File: config.mk
export PLATFORM = ihp-sg13g2
export DESIGN_NAME = cal_seq_ctrl_flat
export DESIGN_NICKNAME = d
export VERILOG_FILES = /design/src/rtl/cal_seq_pkg.sv /design/src/rtl/cal_seq_ctrl_if.sv /design/src/rtl/cal_seq_acc.sv /design/src/rtl/cal_seq_ctrl.sv /design/src/flat_wrapper.sv
export SDC_FILE = /design/constraint.sdc
export NUM_CORES = 1
export LEC_CHECK = 0
export ABC_AREA = 0
export BUFFER_PORTS_ARGS = -buffer_cell sg13g2_buf_2
export CORE_AREA = 18 18 368 371
export CTS_BUF_LIST = sg13g2_buf_4 sg13g2_buf_8
export DETAILED_ROUTE_END_ITERATION = 6
export DIE_AREA = 0 0 386 389
export PLACE_DENSITY = 0.41
export SLEW_MARGIN = 20
export SYNTH_ARGS = -nofsm -noshare
export SYNTH_HDL_FRONTEND = slang
export SYNTH_SLANG_ARGS = --single-unit
export TNS_END_PERCENT = 30
File: constraint.sdc
create_clock -name clk -period 2.8 [get_ports clk]
set_clock_uncertainty 0.05 [all_clocks]
set_input_delay 0.56 -clock clk [delete_from_list [all_inputs] [get_ports clk]]
set_output_delay 0.56 -clock clk [all_outputs]
set_load 0.01 [all_outputs]
File: src/rtl/cal_seq_pkg.sv
// cal_seq_pkg: shared types and helpers for the cal_seq_ctrl sequencer.
package cal_seq_pkg;

    localparam int CAL_ACC_W_DEF = 24;

    typedef enum logic [2:0] {
        ST_IDLE  = 3'd0,
        ST_ISSUE = 3'd1,
        ST_DRAIN = 3'd2,
        ST_BIAS  = 3'd3,
        ST_OUT   = 3'd4
    } cal_state_e;

    // Clamp a signed value (sign-extended to 64 bits) into the signed dw-bit
    // range; the result is returned sign-extended so the caller keeps the low dw bits.
    function automatic logic signed [63:0] sat_narrow(input logic signed [63:0] v, input int dw);
        logic signed [63:0] hi;
        logic signed [63:0] lo;
        hi = (64'sd1 <<< (dw - 1)) - 64'sd1;
        lo = -(64'sd1 <<< (dw - 1));
        if (v > hi) begin
            return hi;
        end else if (v < lo) begin
            return lo;
        end
        return v;
    endfunction

endpackage

File: src/rtl/cal_seq_ctrl_if.sv
// cal_seq_ctrl_if: command and result ports between the layer controller and cal_seq_ctrl.
// Handshake: a transfer happens on a rising clock edge where valid and ready
// are both high; the sender holds valid and its payload stable until then and
// valid never depends combinationally on ready.
interface cal_seq_ctrl_if #(
    parameter int DW     = 16,
    parameter int ADDR_W = 6
);
    logic              cmd_valid;
    logic              cmd_ready;
    logic [ADDR_W:0]   cmd_nbatch;
    logic [DW-1:0]     cmd_bias;
    logic              cmd_extend;
    logic              res_valid;
    logic              res_ready;
    logic [DW-1:0]     res_data;

    modport master (
        output cmd_valid, cmd_nbatch, cmd_bias, cmd_extend, res_ready,
        input  cmd_ready, res_valid, res_data
    );

    modport slave (
        input  cmd_valid, cmd_nbatch, cmd_bias, cmd_extend, res_ready,
        output cmd_ready, res_valid, res_data
    );
endinterface

File: src/rtl/cal_seq_acc.sv
// cal_seq_acc: channel accumulator, bias add and final narrowing to DW.
// Build option CAL_SEQ_SAT_EN: when defined the biased result saturates to
// the DW range, otherwise it keeps the low DW bits (two's-complement wrap).
module cal_seq_acc
    import cal_seq_pkg::*;
#(
    parameter int DW    = 16,
    parameter int ACC_W = CAL_ACC_W_DEF
) (
    input  logic          clk,
    input  logic          rst_n,
    input  logic          clr_i,
    input  logic          add_en_i,
    input  logic [DW-1:0] add_val_i,
    input  logic          fin_en_i,
    input  logic [DW-1:0] bias_i,
    output logic [DW-1:0] res_o
);
    logic [ACC_W-1:0] acc_q, acc_d;
    logic [DW-1:0]    res_q, res_d;
    logic [DW-1:0]    narrowed;

    // Accumulate sign-extended partial sums, wrapping at ACC_W bits.
    always_comb begin
        acc_d = acc_q;
        if (clr_i) begin
            acc_d = '0;
        end else if (add_en_i) begin
            acc_d = acc_q + {{(ACC_W-DW){add_val_i[DW-1]}}, add_val_i};
        end
    end

`ifdef CAL_SEQ_SAT_EN
    logic [ACC_W-1:0]   sum_full;
    logic signed [63:0] sat_wide;
    // Full-width bias add, then clamp into the DW range.
    always_comb begin
        sum_full = acc_q + {{(ACC_W-DW){bias_i[DW-1]}}, bias_i};
        sat_wide = sat_narrow(64'(signed'(sum_full)), DW);
        narrowed = sat_wide[DW-1:0];
    end
`else
    // Low DW bits of (acc + bias) only depend on the low DW bits of each operand.
    always_comb begin
        narrowed = acc_q[DW-1:0] + bias_i;
    end
`endif

    // Capture the final result when the FSM passes through BIAS.
    always_comb begin
        res_d = res_q;
        if (fin_en_i) begin
            res_d = narrowed;
        end
    end

    // Accumulator and result registers.
    always_ff @(posedge clk or negedge rst_n) begin
        if (!rst_n) begin
            acc_q <= '0;
            res_q <= '0;
        end else begin
            acc_q <= acc_d;
            res_q <= res_d;
        end
    end

    assign res_o = res_q;

endmodule

File: src/rtl/cal_seq_ctrl.sv
// cal_seq_ctrl: issues batch reads to the compute unit, collects its partial
// sums and returns one biased, narrowed channel result per command.
// Build option CAL_SEQ_SAT_EN (see cal_seq_acc) selects saturating narrowing.
module cal_seq_ctrl
    import cal_seq_pkg::*;
#(
    parameter int DW           = 16,
    parameter int BATCH_LENGTH = 16,
    parameter int MAX_BATCHES  = 64,
    parameter int ACC_W        = CAL_ACC_W_DEF,
    parameter int ADDR_W       = $clog2(MAX_BATCHES)
) (
    input  logic                       clk,
    input  logic                       rst_n,
    cal_seq_ctrl_if.slave              ctrl,
    output logic                       mem_rd_en,
    output logic [ADDR_W-1:0]          mem_rd_addr,
    input  logic [DW*BATCH_LENGTH-1:0] mem_din,
    input  logic [DW*BATCH_LENGTH-1:0] mem_weight,
    output logic [DW*BATCH_LENGTH-1:0] cal_din,
    output logic [DW*BATCH_LENGTH-1:0] cal_weight,
    output logic [DW-1:0]              cal_bias,
    output logic                       cal_en,
    output logic                       cal_extend_en,
    input  logic                       cal_valid,
    input  logic [DW-1:0]              cal_channel_sum,
    output logic                       busy,
    output cal_state_e                 dbg_state
);
    localparam int              CNT_W = ADDR_W + 1;
    localparam logic [CNT_W-1:0] MAX_N = CNT_W'(MAX_BATCHES);
    localparam logic [CNT_W-1:0] ONE   = CNT_W'(1);

    cal_state_e       state_q, state_d;
    logic [CNT_W-1:0] n_q, iss_cnt_q, ret_cnt_q, n_cmd;
    logic [DW-1:0]    bias_q;
    logic             ext_q, cal_en_q;
    logic             accept, ret_en, issue_last, ret_last;

    assign n_cmd      = (ctrl.cmd_nbatch > MAX_N) ? MAX_N : ctrl.cmd_nbatch;
    assign accept     = (state_q == ST_IDLE) && ctrl.cmd_valid;
    // Returns only count while a command is collecting; stale ones are dropped.
    assign ret_en     = cal_valid && ((state_q == ST_ISSUE) || (state_q == ST_DRAIN));
    assign issue_last = (iss_cnt_q + ONE) == n_q;
    assign ret_last   = ret_en && ((ret_cnt_q + ONE) == n_q);

    // State register.
    always_ff @(posedge clk or negedge rst_n) begin
        if (!rst_n) begin
            state_q <= ST_IDLE;
        end else begin
            state_q <= state_d;
        end
    end

    // Next-state logic.
    always_comb begin
        state_d = state_q;
        case (state_q)
            ST_IDLE:  if (accept) state_d = (n_cmd == '0) ? ST_BIAS : ST_ISSUE;
            ST_ISSUE: begin
                if (ret_last) state_d = ST_BIAS;
                else if (issue_last) state_d = ST_DRAIN;
            end
            ST_DRAIN: if (ret_last) state_d = ST_BIAS;
            ST_BIAS:  state_d = ST_OUT;
            ST_OUT:   if (ctrl.res_ready) state_d = ST_IDLE;
            default:  state_d = ST_IDLE;
        endcase
    end

    // State-decoded outputs.
    always_comb begin
        ctrl.cmd_ready = 1'b0;
        ctrl.res_valid = 1'b0;
        mem_rd_en      = 1'b0;
        mem_rd_addr    = '0;
        busy           = 1'b1;
        case (state_q)
            ST_IDLE: begin
                ctrl.cmd_ready = 1'b1;
                busy           = 1'b0;
            end
            ST_ISSUE: begin
                mem_rd_en   = 1'b1;
                mem_rd_addr = iss_cnt_q[ADDR_W-1:0];
            end
            ST_OUT:  ctrl.res_valid = 1'b1;
            default: ;
        endcase
    end

    // Command latch and issue/return counters.
    always_ff @(posedge clk or negedge rst_n) begin
        if (!rst_n) begin
            n_q       <= '0;
            bias_q    <= '0;
            ext_q     <= 1'b0;
            iss_cnt_q <= '0;
            ret_cnt_q <= '0;
        end else if (accept) begin
            n_q       <= n_cmd;
            bias_q    <= ctrl.cmd_bias;
            ext_q     <= ctrl.cmd_extend;
            iss_cnt_q <= '0;
            ret_cnt_q <= '0;
        end else begin
            if (state_q == ST_ISSUE) iss_cnt_q <= iss_cnt_q + ONE;
            if (ret_en) ret_cnt_q <= ret_cnt_q + ONE;
        end
    end

    // cal_en lags the read strobe by one cycle to line up with read data.
    always_ff @(posedge clk or negedge rst_n) begin
        if (!rst_n) begin
            cal_en_q <= 1'b0;
        end else begin
            cal_en_q <= mem_rd_en;
        end
    end

    cal_seq_acc #(
        .DW    (DW),
        .ACC_W (ACC_W)
    ) u_acc (
        .clk       (clk),
        .rst_n     (rst_n),
        .clr_i     (accept),
        .add_en_i  (ret_en),
        .add_val_i (cal_channel_sum),
        .fin_en_i  (state_q == ST_BIAS),
        .bias_i    (bias_q),
        .res_o     (ctrl.res_data)
    );

    assign cal_din       = mem_din;
    assign cal_weight    = mem_weight;
    assign cal_bias      = bias_q;
    assign cal_extend_en = ext_q;
    assign cal_en        = cal_en_q;
    assign dbg_state     = state_q;

endmodule

File: src/flat_wrapper.sv
// flat-port wrapper written by rule: the top's interface ports become plain ports
module cal_seq_ctrl_flat import cal_seq_pkg::*;
#(
    parameter int DW           = 16,
    parameter int BATCH_LENGTH = 16,
    parameter int MAX_BATCHES  = 64,
    parameter int ACC_W        = CAL_ACC_W_DEF,
    parameter int ADDR_W       = $clog2(MAX_BATCHES)
)
  (clk, rst_n, mem_rd_en, mem_rd_addr, mem_din, mem_weight, cal_din, cal_weight, cal_bias, cal_en, cal_extend_en, cal_valid, cal_channel_sum, busy, dbg_state, ctrl_cmd_valid, ctrl_cmd_nbatch, ctrl_cmd_bias, ctrl_cmd_extend, ctrl_res_ready, ctrl_cmd_ready, ctrl_res_valid, ctrl_res_data);
  cal_seq_ctrl_if #(.DW(DW), .ADDR_W(ADDR_W)) ctrl_i ();
  input  logic clk;
  input  logic rst_n;
  output logic mem_rd_en;
  output logic [ADDR_W-1:0] mem_rd_addr;
  input  logic [DW*BATCH_LENGTH-1:0] mem_din;
  input  logic [DW*BATCH_LENGTH-1:0] mem_weight;
  output logic [DW*BATCH_LENGTH-1:0] cal_din;
  output logic [DW*BATCH_LENGTH-1:0] cal_weight;
  output logic [DW-1:0] cal_bias;
  output logic cal_en;
  output logic cal_extend_en;
  input  logic cal_valid;
  input  logic [DW-1:0] cal_channel_sum;
  output logic busy;
  output cal_state_e dbg_state;
  input wire logic [$bits(ctrl_i.cmd_valid)-1:0] ctrl_cmd_valid;
  input wire logic [$bits(ctrl_i.cmd_nbatch)-1:0] ctrl_cmd_nbatch;
  input wire logic [$bits(ctrl_i.cmd_bias)-1:0] ctrl_cmd_bias;
  input wire logic [$bits(ctrl_i.cmd_extend)-1:0] ctrl_cmd_extend;
  input wire logic [$bits(ctrl_i.res_ready)-1:0] ctrl_res_ready;
  output wire logic [$bits(ctrl_i.cmd_ready)-1:0] ctrl_cmd_ready;
  output wire logic [$bits(ctrl_i.res_valid)-1:0] ctrl_res_valid;
  output wire logic [$bits(ctrl_i.res_data)-1:0] ctrl_res_data;
  assign ctrl_i.cmd_valid = ctrl_cmd_valid;
  assign ctrl_i.cmd_nbatch = ctrl_cmd_nbatch;
  assign ctrl_i.cmd_bias = ctrl_cmd_bias;
  assign ctrl_i.cmd_extend = ctrl_cmd_extend;
  assign ctrl_i.res_ready = ctrl_res_ready;
  assign ctrl_cmd_ready = ctrl_i.cmd_ready;
  assign ctrl_res_valid = ctrl_i.res_valid;
  assign ctrl_res_data = ctrl_i.res_data;
  cal_seq_ctrl #(.DW(DW), .BATCH_LENGTH(BATCH_LENGTH), .MAX_BATCHES(MAX_BATCHES), .ACC_W(ACC_W), .ADDR_W(ADDR_W)) u_core (.clk(clk), .rst_n(rst_n), .ctrl(ctrl_i), .mem_rd_en(mem_rd_en), .mem_rd_addr(mem_rd_addr), .mem_din(mem_din), .mem_weight(mem_weight), .cal_din(cal_din), .cal_weight(cal_weight), .cal_bias(cal_bias), .cal_en(cal_en), .cal_extend_en(cal_extend_en), .cal_valid(cal_valid), .cal_channel_sum(cal_channel_sum), .busy(busy), .dbg_state(dbg_state));
endmodule
# Word-level counts from Yosys, hierarchy flattened
# Cells that the tools add are included.
# op_classes
n_addsub	4
n_lt_le_gt_ge	1
n_eq_ne	10
mux	19
reduce_logical	9
# ops
operator	count
two-way mux 24 bit	2
two-way mux 7 bit	5
adder 24 bit	1
adder 16 bit	1
two-way mux 3 bit	5
one-hot mux 3 bit (5 select lines)	1
adder 7 x 1 -> 7 bit (second input constant)	2
== test 7 bit	2
> comparator 7 bit (second input constant)	1
logical NOT 7 bit	1
== test 3 x 2 -> 1 bit (second input constant)	2
two-way mux 6 bit	1
two-way mux 1 bit	4
!= test 2 x 1 -> 1 bit (second input constant)	2
AND reduction 4 bit	1
nonzero test 2 bit	2
== test 3 x 1 -> 1 bit (second input constant)	1
== test 3 bit (second input constant)	1
logical AND 1 bit	3
logical NOT 3 bit	1
!= test 3 x 1 -> 1 bit (second input constant)	1
two-way mux 2 bit	1
!= test 2 bit (second input constant)	1
logical OR 1 bit	1
# word_totals
ff_bits	82
in_bits	557
out_inout_bits	559
wordCells	52

# Logic depth before layout (Yosys ltp)
# Gate-level depths: netlist of run 1.
# logic_depth
word_depth	6
ltp_mapped	14
mapped_depth_nobuf	12

# Hierarchy
# Synthesis of run 1 repeated with hierarchy kept, for this count alone.
# unflattened
hier_cells	1082
area_unflattened_um2	12461.0
# modules_own_cells
module	n_inst	cells_each	area_per_inst_um2
cal_seq_ctrl	1	757	7937.8
cal_seq_acc	1	325	4523.1

# Worst setup path before layout of run 1
# OpenSTA, ideal clock, no wires.
# synth_path
path_type	input to register
from	in cal_channel_sum[2]
to	reg u_core.u_acc.acc_q[14]
arrival_ps	1973
setup_slack_ps	654
stages	14
n_path_buf	2
cell_sequence	buf_2 > a21oi_1 > o21ai_1 > nor3_2 > o21ai_1 > a21o_1 > a22oi_1 > nor3_1 > or3_1 > buf_2 > a21o_1 > o21ai_1 > xor2_1 > o21ai_1
# synth_between
elab_chain_len	3
# synth_lines
element	line	text
from (decl)	flat_wrapper.sv:24	input logic [DW-1:0] cal_channel_sum;
adder 24 bit	cal_seq_acc.sv:29	acc_d = acc_q + {{(ACC_W-DW){add_val_i[DW-1]}}, add_val_i};
two-way mux 24 bit	cal_seq_acc.sv:28	end else if (add_en_i) begin
two-way mux 24 bit	cal_seq_acc.sv:26	if (clr_i) begin
to (signal assigned)	cal_seq_acc.sv:60	acc_q <= '0;
to (signal assigned)	cal_seq_acc.sv:63	acc_q <= acc_d;
to (decl)	cal_seq_acc.sv:19	logic [ACC_W-1:0] acc_q, acc_d;
# Every way passes these cells. The select of a mux whose other input is x is not followed.
# A chain may end at the register's enable or synchronous reset.

# Worst setup path in the final report of run 1
# layout_path
from	in cal_channel_sum[1]
to	reg u_core.u_acc.acc_q[14]
# The elaborated chain is that of the path after synthesis.

==> impl_metrics.csv, run 1 <==
group,metric,value,unit
timing,setup_violations,0,
detailed_routing,ant_nets,0,
clocking,clock_latency,0.24,ns
setup_path,cp-start-kind,"input port",
floorplanning,io_pins,1116,
clocking,root_buffer,"buf_8",
yosys,yosysTopAreaCellShare,31.2,%
clocking,clkTransAtPathRegs,0.03,ns
cells_and_area,nFillCells,9376,
yosys,syn-cell-area,12700,um2
timing,slew_violations,0,
setup_path,cp_num_buf_inv,1,
cells_and_area,fin_nets,1276,
floorplanning,fp.coreArea,123000,um2
setup_path,endpoint,"u_core.u_acc.acc_q[14]",
yosys,yosys-top-cells-area,"buf_1, dfrbpq_1, o21ai_1",
clocking,h-tree-depth,4,
detailed_routing,drc,0,
floorplanning,fp.dieW,386,um
setup_path,cpPeakStageDelay,0.25,ns
clocking,cts_made_buffers,17,
grt,antenna_found_initial,2,
setup_path,reg2reg_setup_slack,0.66,ns
yosys,synth_cells,1126,
cells_and_area,drive_gt1_share,16.0,%
yosys,syn_avg_cell_area,11.2,um2
setup_path,crit_path_end_kind,"register",
setup_path,worstPathMaxFanout,5,
setup_path,arrival,2.32,ns
detailed_routing,num_vias,5404,
yosys,synth.distinct_cells,34,
grt,grt_pass1_vias,5583,
grt,grtUsageTotal,8.38,%
timing,setup_ws,0.548,ns
setup_path,r2r_cells,12,
timing,totalNegativeSetupSlack,0,ns
yosys,muxShareOfSynthArea,2.87,%
setup_path,critPathKind,"input port to register",
clocking,cts-resized-gates,0,
min_path,holdCritPathClass,"register to register",
timing,drv_fanout,1,
setup_path,reg2reg_to,"u_core.u_acc.acc_q[14]",
detailed_routing,routed_wirelength,100000,um
clocking,ctsHoldBuffers,0,
cells_and_area,area_growth,-20.5,%
yosys,synth_top_cell_by_area,"buf_1",
placed_design,place.gp.congestion,0.731,
floorplanning,nWellTaps,0,
yosys,synth_comb_area_leader,"buffers and inverters",
grt,grt_pass1_wl,115000,um
placed_design,place_ws,0.317,ns
yosys,synthSimpleGateAreaFrac,15.7,%
setup_path,cp.required,2.87,ns
yosys,ys_warn_count,1,
setup_path,r2r_start,"u_core.u_acc.acc_q[1]",
setup_path,cp_top_family,"simple AND/OR/NAND/NOR gates",
pwr,p_leak,7060,nW
clocking,cts_setup_buffers,0,
yosys,ys_seq_area_share,28.7,%
timing,rsz0062_at_grt,"no",
yosys,syn-num-nets,1683,
floorplanning,start_util,10.3,%
timing,hold_viol_final,0,
clocking,cts.sinks,74,
status,status,"complete, but fails checks",
pwr,ir_drop,4.42,mV
setup_path,slowest_stage,"nor4_2",
yosys,synth_compound_area_share,12.0,%
yosys,synth_xor_area_share,6.65,%
pwr,p_per_area,523,nW/um2
yosys,synth-seq-cells,74,
status,violations,"max-fanout violations",
floorplanning,die_area,150000,um2
timing,slew_headroom,79.7,%
setup_path,crit_chain,"buf_2, a22oi_1, nor4_2, a221oi_1, nor3_1, a21o_1, a22oi_1, nor3_1, or3_1, a21o_1, o21ai_1, xor2_1, o21ai_1",
pwr,totalPowerFinal,5.26,mW
run,max_cap_violations,0,
grt,grt_max_degree,17,
timing,fmax,444,MHz
floorplanning,die_y,389,um
cells_and_area,n_antenna_cell,0,
placed_design,dpl.hpwl,90300,um
cells_and_area,fin_util,8.19,%
detailed_routing,wire_per_inst,138,um
detailed_routing,viasPerCell,7.47,
timing,min_period_over_period,80.4,%
clocking,cts_tree,"built",
detailed_routing,firstDrtPassIters,4,
setup_path,crit_start,"cal_channel_sum[1]",
clocking,clk_path_buf_depth,2,
grt,grt_overflow,0,
setup_path,path_depth,13,
detailed_routing,drt_iter0_drc,211,
placed_design,io_buffer_count,91,
timing,period_minus_slack,2.25,ns
cells_and_area,postLayoutCellArea,10100,um2
timing,tightestPinTransition,0.508,ns
placed_design,place_area,9630,um2
floorplanning,core.rowCount,93,
worst min-delay path by stage:
stage	from	end	slack [ns]	cells after the start
floorplan	u_core.n_q[0]	u_core.n_q[0]	0.23	2
global placement	u_core.u_acc.res_o[14]	u_core.u_acc.res_o[14]	0.22	2
detailed placement	u_core.u_acc.res_o[9]	u_core.u_acc.res_o[9]	0.23	2
CTS	u_core.u_acc.res_o[9]	u_core.u_acc.res_o[9]	0.24	2
global route	u_core.u_acc.res_o[9]	u_core.u_acc.res_o[9]	0.25	2
finish	u_core.u_acc.res_o[9]	u_core.u_acc.res_o[9]	0.24	2
power breakdown:
group / switching (mW) / internal, mW / total (mW)
clock: 0.325 / 0.448 / 0.780
combinational: 1.19 / 0.910 / 2.10
sequential: 0.333 / 2.04 / 2.38
layout by cell type, fill, tap and decap left out:
master    count
a21o_1       16
a21o_2        1
a21oi_1      34
a21oi_2       3
a221oi_1      7
a22oi_1       7
and2_1       19
and3_1        2
buf_1        44
buf_2        92
buf_8        17
dfrbpq_1     74
inv_1        31
mux2_1       20
nand2_1      71
nand2b_1     16
nand3_1      15
nand3b_1      4
nand4_1       3
nor2_1       55
nor2b_1       2
nor3_1       18
nor3_2        1
nor4_1        9
nor4_2        1
o21ai_1      85
or2_1        10
or2_2         1
or3_1         5
or4_1         2
xnor2_1      38
xor2_1       20
layer usage:
layer | part of all wire [%] | wire [um] | GRT usage, % | up-vias
Metal1 | - | - | - | 2341
Metal2 | 36 | 35600 | 13.0 | 2653
Metal3 | 50 | 50000 | 15.3 | 336
Metal4 | 11 | 10900 | 4.12 | 74
Metal5 | 3.5 | 3520 | 1.07 | -
logic make-up after synthesis:
| logic type | count (synthesis) |
|---|---|
| AND/OR/NAND/NOR | 234 |
| AO/OA/AOI/OAI | 153 |
| buffers and inverters | 587 |
| multiplexers | 20 |
| XOR/XNOR | 58 |
| flip-flops | 74 |
worst min-delay path, delay by kind of cell (launching register included):
family	cells	cell delay, ns
compound gates	1	0.04
flops	1	0.18
simple gates	1	0.04
layout make-up:
class | instances | area [um2] | area share [%]
Clock inverter | 6 | 32.7 | 0.325
Inverter | 25 | 136 | 1.35
Sequential cell | 74 | 3630 | 36.0
Clock buffer | 17 | 401 | 3.99
Timing Repair Buffer | 136 | 1150 | 11.5
Multi-Input combinational cell | 465 | 4710 | 46.8
state kept, by name (all words and copies together), names as in the netlist:
signal	cells
u_core.cal_bias	16
u_core.u_acc.acc_q	16
u_core.u_acc.res_o	16
u_core.iss_cnt_q	7
u_core.n_q	7
u_core.ret_cnt_q	7
u_core.dbg_state	3
u_core.cal_en	1
u_core.cal_extend_en	1
Yosys cell counts (all sizes together):
| master | count |
|---|---|
| a21o | 17 |
| a21oi | 37 |
| a221oi | 7 |
| a22oi | 7 |
| and2 | 19 |
| and3 | 2 |
| buf | 561 |
| dfrbpq | 74 |
| dlygate4sd2 | 1 |
| inv | 25 |
| mux2 | 20 |
| nand2 | 71 |
| nand2b | 16 |
| nand3 | 15 |
| nand3b | 4 |
| nand4 | 3 |
| nor2 | 55 |
| nor2b | 2 |
| nor3 | 19 |
| nor4 | 10 |
| o21ai | 85 |
| or2 | 11 |
| or3 | 5 |
| or4 | 2 |
| xnor2 | 38 |
| xor2 | 20 |
per-stage QoR:
step           hold WS [ns]  cells
3_3_place_gp          0.225    700
5_1_grt               0.246    723
6_report              0.236    723
4_1_cts               0.236    723
2_1_floorplan         0.233   1126
3_5_place_dp          0.226    700
Power figures use the tool's default switching activity.
==> inputs of run 2 (changes only) <==
Settings changed: CORE_AREA 18 18 368 371 to 18 18 363 366, DIE_AREA 0 0 386 389 to 0 0 381 384, PLACE_DENSITY 0.41 to 0.43.
Clock period 2.8 ns to 2 ns, I/O delays scaled along.
==> run 2 against run 1 <==
  * The flow finishes with violations (max-fanout violations, negative setup slack)
  * Combinational power rose by 51%
  * Flip-flop and latch count did not move
  * Highest routed layer unchanged
  * Setup slack got worse by 0.56 ns
  * Design area rose by 4.6%
  * Cell count rose by 6.6%
  * Clock power rose by 44%
  * Register-to-register slack got worse by 0.64 ns
  * Global-route usage rose by 0.64 points
  * Worst hold slack got worse by 0.0084 ns
==> impl_metrics.csv, run 2 (synthesized netlist as in run 1, its figures left out) <==
group,metric,value,unit
clocking,clock_latency,0.23,ns
placed_design,place_ws,-0.259,ns
setup_path,reg2reg_setup_slack,0.02,ns
timing,min_period_over_period,101,%
timing,totalNegativeSetupSlack,-0.0156,ns
min_path,holdCritPathClass,"register to register",
timing,rsz0062_at_grt,"yes",
setup_path,cp-start-kind,"input port",
setup_path,crit_path_end_kind,"register",
timing,period_minus_slack,2.02,ns
clocking,cts.sinks,74,
grt,grt_overflow,0,
clocking,cts_tree,"built",
clocking,cts_made_buffers,17,
pwr,ir_drop,10.5,mV
floorplanning,die_y,384,um
pwr,p_per_area,720,nW/um2
min_path,worstHoldStart,"u_core.u_acc.res_o[7]",
detailed_routing,viasPerCell,7.38,
timing,drv_fanout,1,
grt,grt_max_degree,17,
placed_design,place.gp.congestion,0.749,
clocking,ctsHoldBuffers,0,
setup_path,worstPathMaxFanout,5,
floorplanning,fp.dieW,381,um
run,max_cap_violations,0,
clocking,h-tree-depth,4,
setup_path,reg2reg_to,"u_core.u_acc.acc_q[15]",
detailed_routing,firstDrtPassIters,6,
floorplanning,io_pins,1116,
detailed_routing,num_vias,5693,
detailed_routing,ant_nets,0,
setup_path,cp.required,2.06,ns
min_path,hold_end,"u_core.u_acc.res_o[7]",
timing,setup_ws,-0.0156,ns
detailed_routing,wl_metal3,53000,um
setup_path,arrival,2.08,ns
grt,grt_pass1_vias,5858,
grt,antenna_found_initial,3,
setup_path,r2r_start,"u_core.u_acc.acc_q[0]",
detailed_routing,routed_wirelength,106000,um
detailed_routing,wire_per_inst,137,um
timing,slew_violations,0,
timing,setup_violations,1,
timing,tightestPinTransition,0.477,ns
floorplanning,start_util,10.7,%
floorplanning,die_area,146000,um2
timing,hold_viol_final,0,
cells_and_area,mostFrequentLayoutCell,"buf_2",
clocking,clk_path_buf_depth,2,
setup_path,r2r_cells,13,
timing,slew_headroom,81.0,%
floorplanning,fp.coreArea,119000,um2
setup_path,critPathKind,"input port to register",
grt,grt_pass1_wl,120000,um
placed_design,dpl.hpwl,95500,um
status,violations,"max-fanout violations, negative setup slack",
placed_design,io_buffer_count,91,
floorplanning,core.rowCount,91,
status,status,"complete, but fails checks",
clocking,root_buffer,"buf_8",
timing,fmax,496,MHz
cells_and_area,area_growth,-16.8,%
detailed_routing,wl_metal2,37300,um
detailed_routing,drt_iter0_drc,239,
pwr,p_leak,6760,nW
cells_and_area,n_antenna_cell,0,
detailed_routing,dr.max_layer_used,"Metal5",
min_path,whs_path_depth,2,
cells_and_area,fin_nets,1324,
grt,grtUsageTotal,9.02,%
detailed_routing,drc,0,
cells_and_area,drive_gt1_share,17.9,%
cells_and_area,final_cell_mix,"buf_2, o21ai_1, buf_1",
clocking,clkTransAtPathRegs,0.03,ns
floorplanning,nWellTaps,0,
detailed_routing,metal4_length,11200,um
[run 2: cell count changes in the layout (fill, tap and decap cells not counted), sizes merged]
cell	delta
buf	+48
[run 2: cell type report]
cell class / count / area [um2]
sequential: 74 / 3630
clock buffer: 17 / 401
timing repair buffer: 184 / 1540
clock inverter: 6 / 32.7
multi-input combinational: 465 / 4780
inverter: 25 / 136
fill: 9047 / 108000
[run 2: repair_timing]
item,CTS,global route
setup buffers,0,9
cloned,0,0
resized for setup,1,15
setup endpoints to repair,1,8
pin swaps,2,27
[run 2: routing by layer]
metal	up-vias	GRT usage [%]
Metal3	385	16.6
Metal5	-	1.28
Metal2	2800	13.8
Metal4	80	4.30
Metal1	2428	-
[run 2: stage by stage]
| stage | util, % | std cells | power (mW) | cell area [um2] | hold slack, ns |
|---|---|---|---|---|---|
| after CTS | 8.75 | 762 | 7.62 | 10400 | 0.233 |
| after global placement | 8.38 | 739 | 6.44 | 9930 | 0.224 |
| after global routing | 8.88 | 771 | 8.15 | 10500 | 0.245 |
| after detailed placement | 8.38 | 739 | 6.48 | 9930 | 0.225 |
| final | 8.88 | 771 | 7.58 | 10500 | 0.227 |
| after floorplan | - | 1126 | 5.67 | 12700 | 0.233 |
[run 2: worst max-delay path by stage]
stage,from,end,slack (ns)
floorplan,cal_channel_sum[2],u_core.u_acc.acc_q[14],0.01
global placement,cal_channel_sum[1],u_core.u_acc.acc_q[14],-0.25
detailed placement,cal_channel_sum[1],u_core.u_acc.acc_q[14],-0.26
CTS,u_core.u_acc.acc_q[0],u_core.u_acc.res_o[9],0.007
global route,u_core.u_acc.acc_q[0],u_core.u_acc.acc_q[12],-0.1
finish,cal_channel_sum[1],u_core.u_acc.acc_q[15],-0.02
[run 2: worst max-delay path: stages]
cell and delay, ns:
buf_8 0.06, a22oi_1 0.13, nor4_2 0.09, buf_2 0.09, nor3_2 0.14, o21ai_1 0.08, a21o_1 0.16, a22oi_1 0.20
nor3_2 0.07, or3_1 0.21, a221oi_1 0.16, nor3_1 0.07, nor3_1 0.11, nand2b_1 0.09
[run 2: power by group]
part | internal [mW] | switching (mW) | total (mW)
Combinational | 1.40 | 1.79 | 3.18
Clock | 0.628 | 0.484 | 1.12
Sequential | 2.87 | 0.408 | 3.28
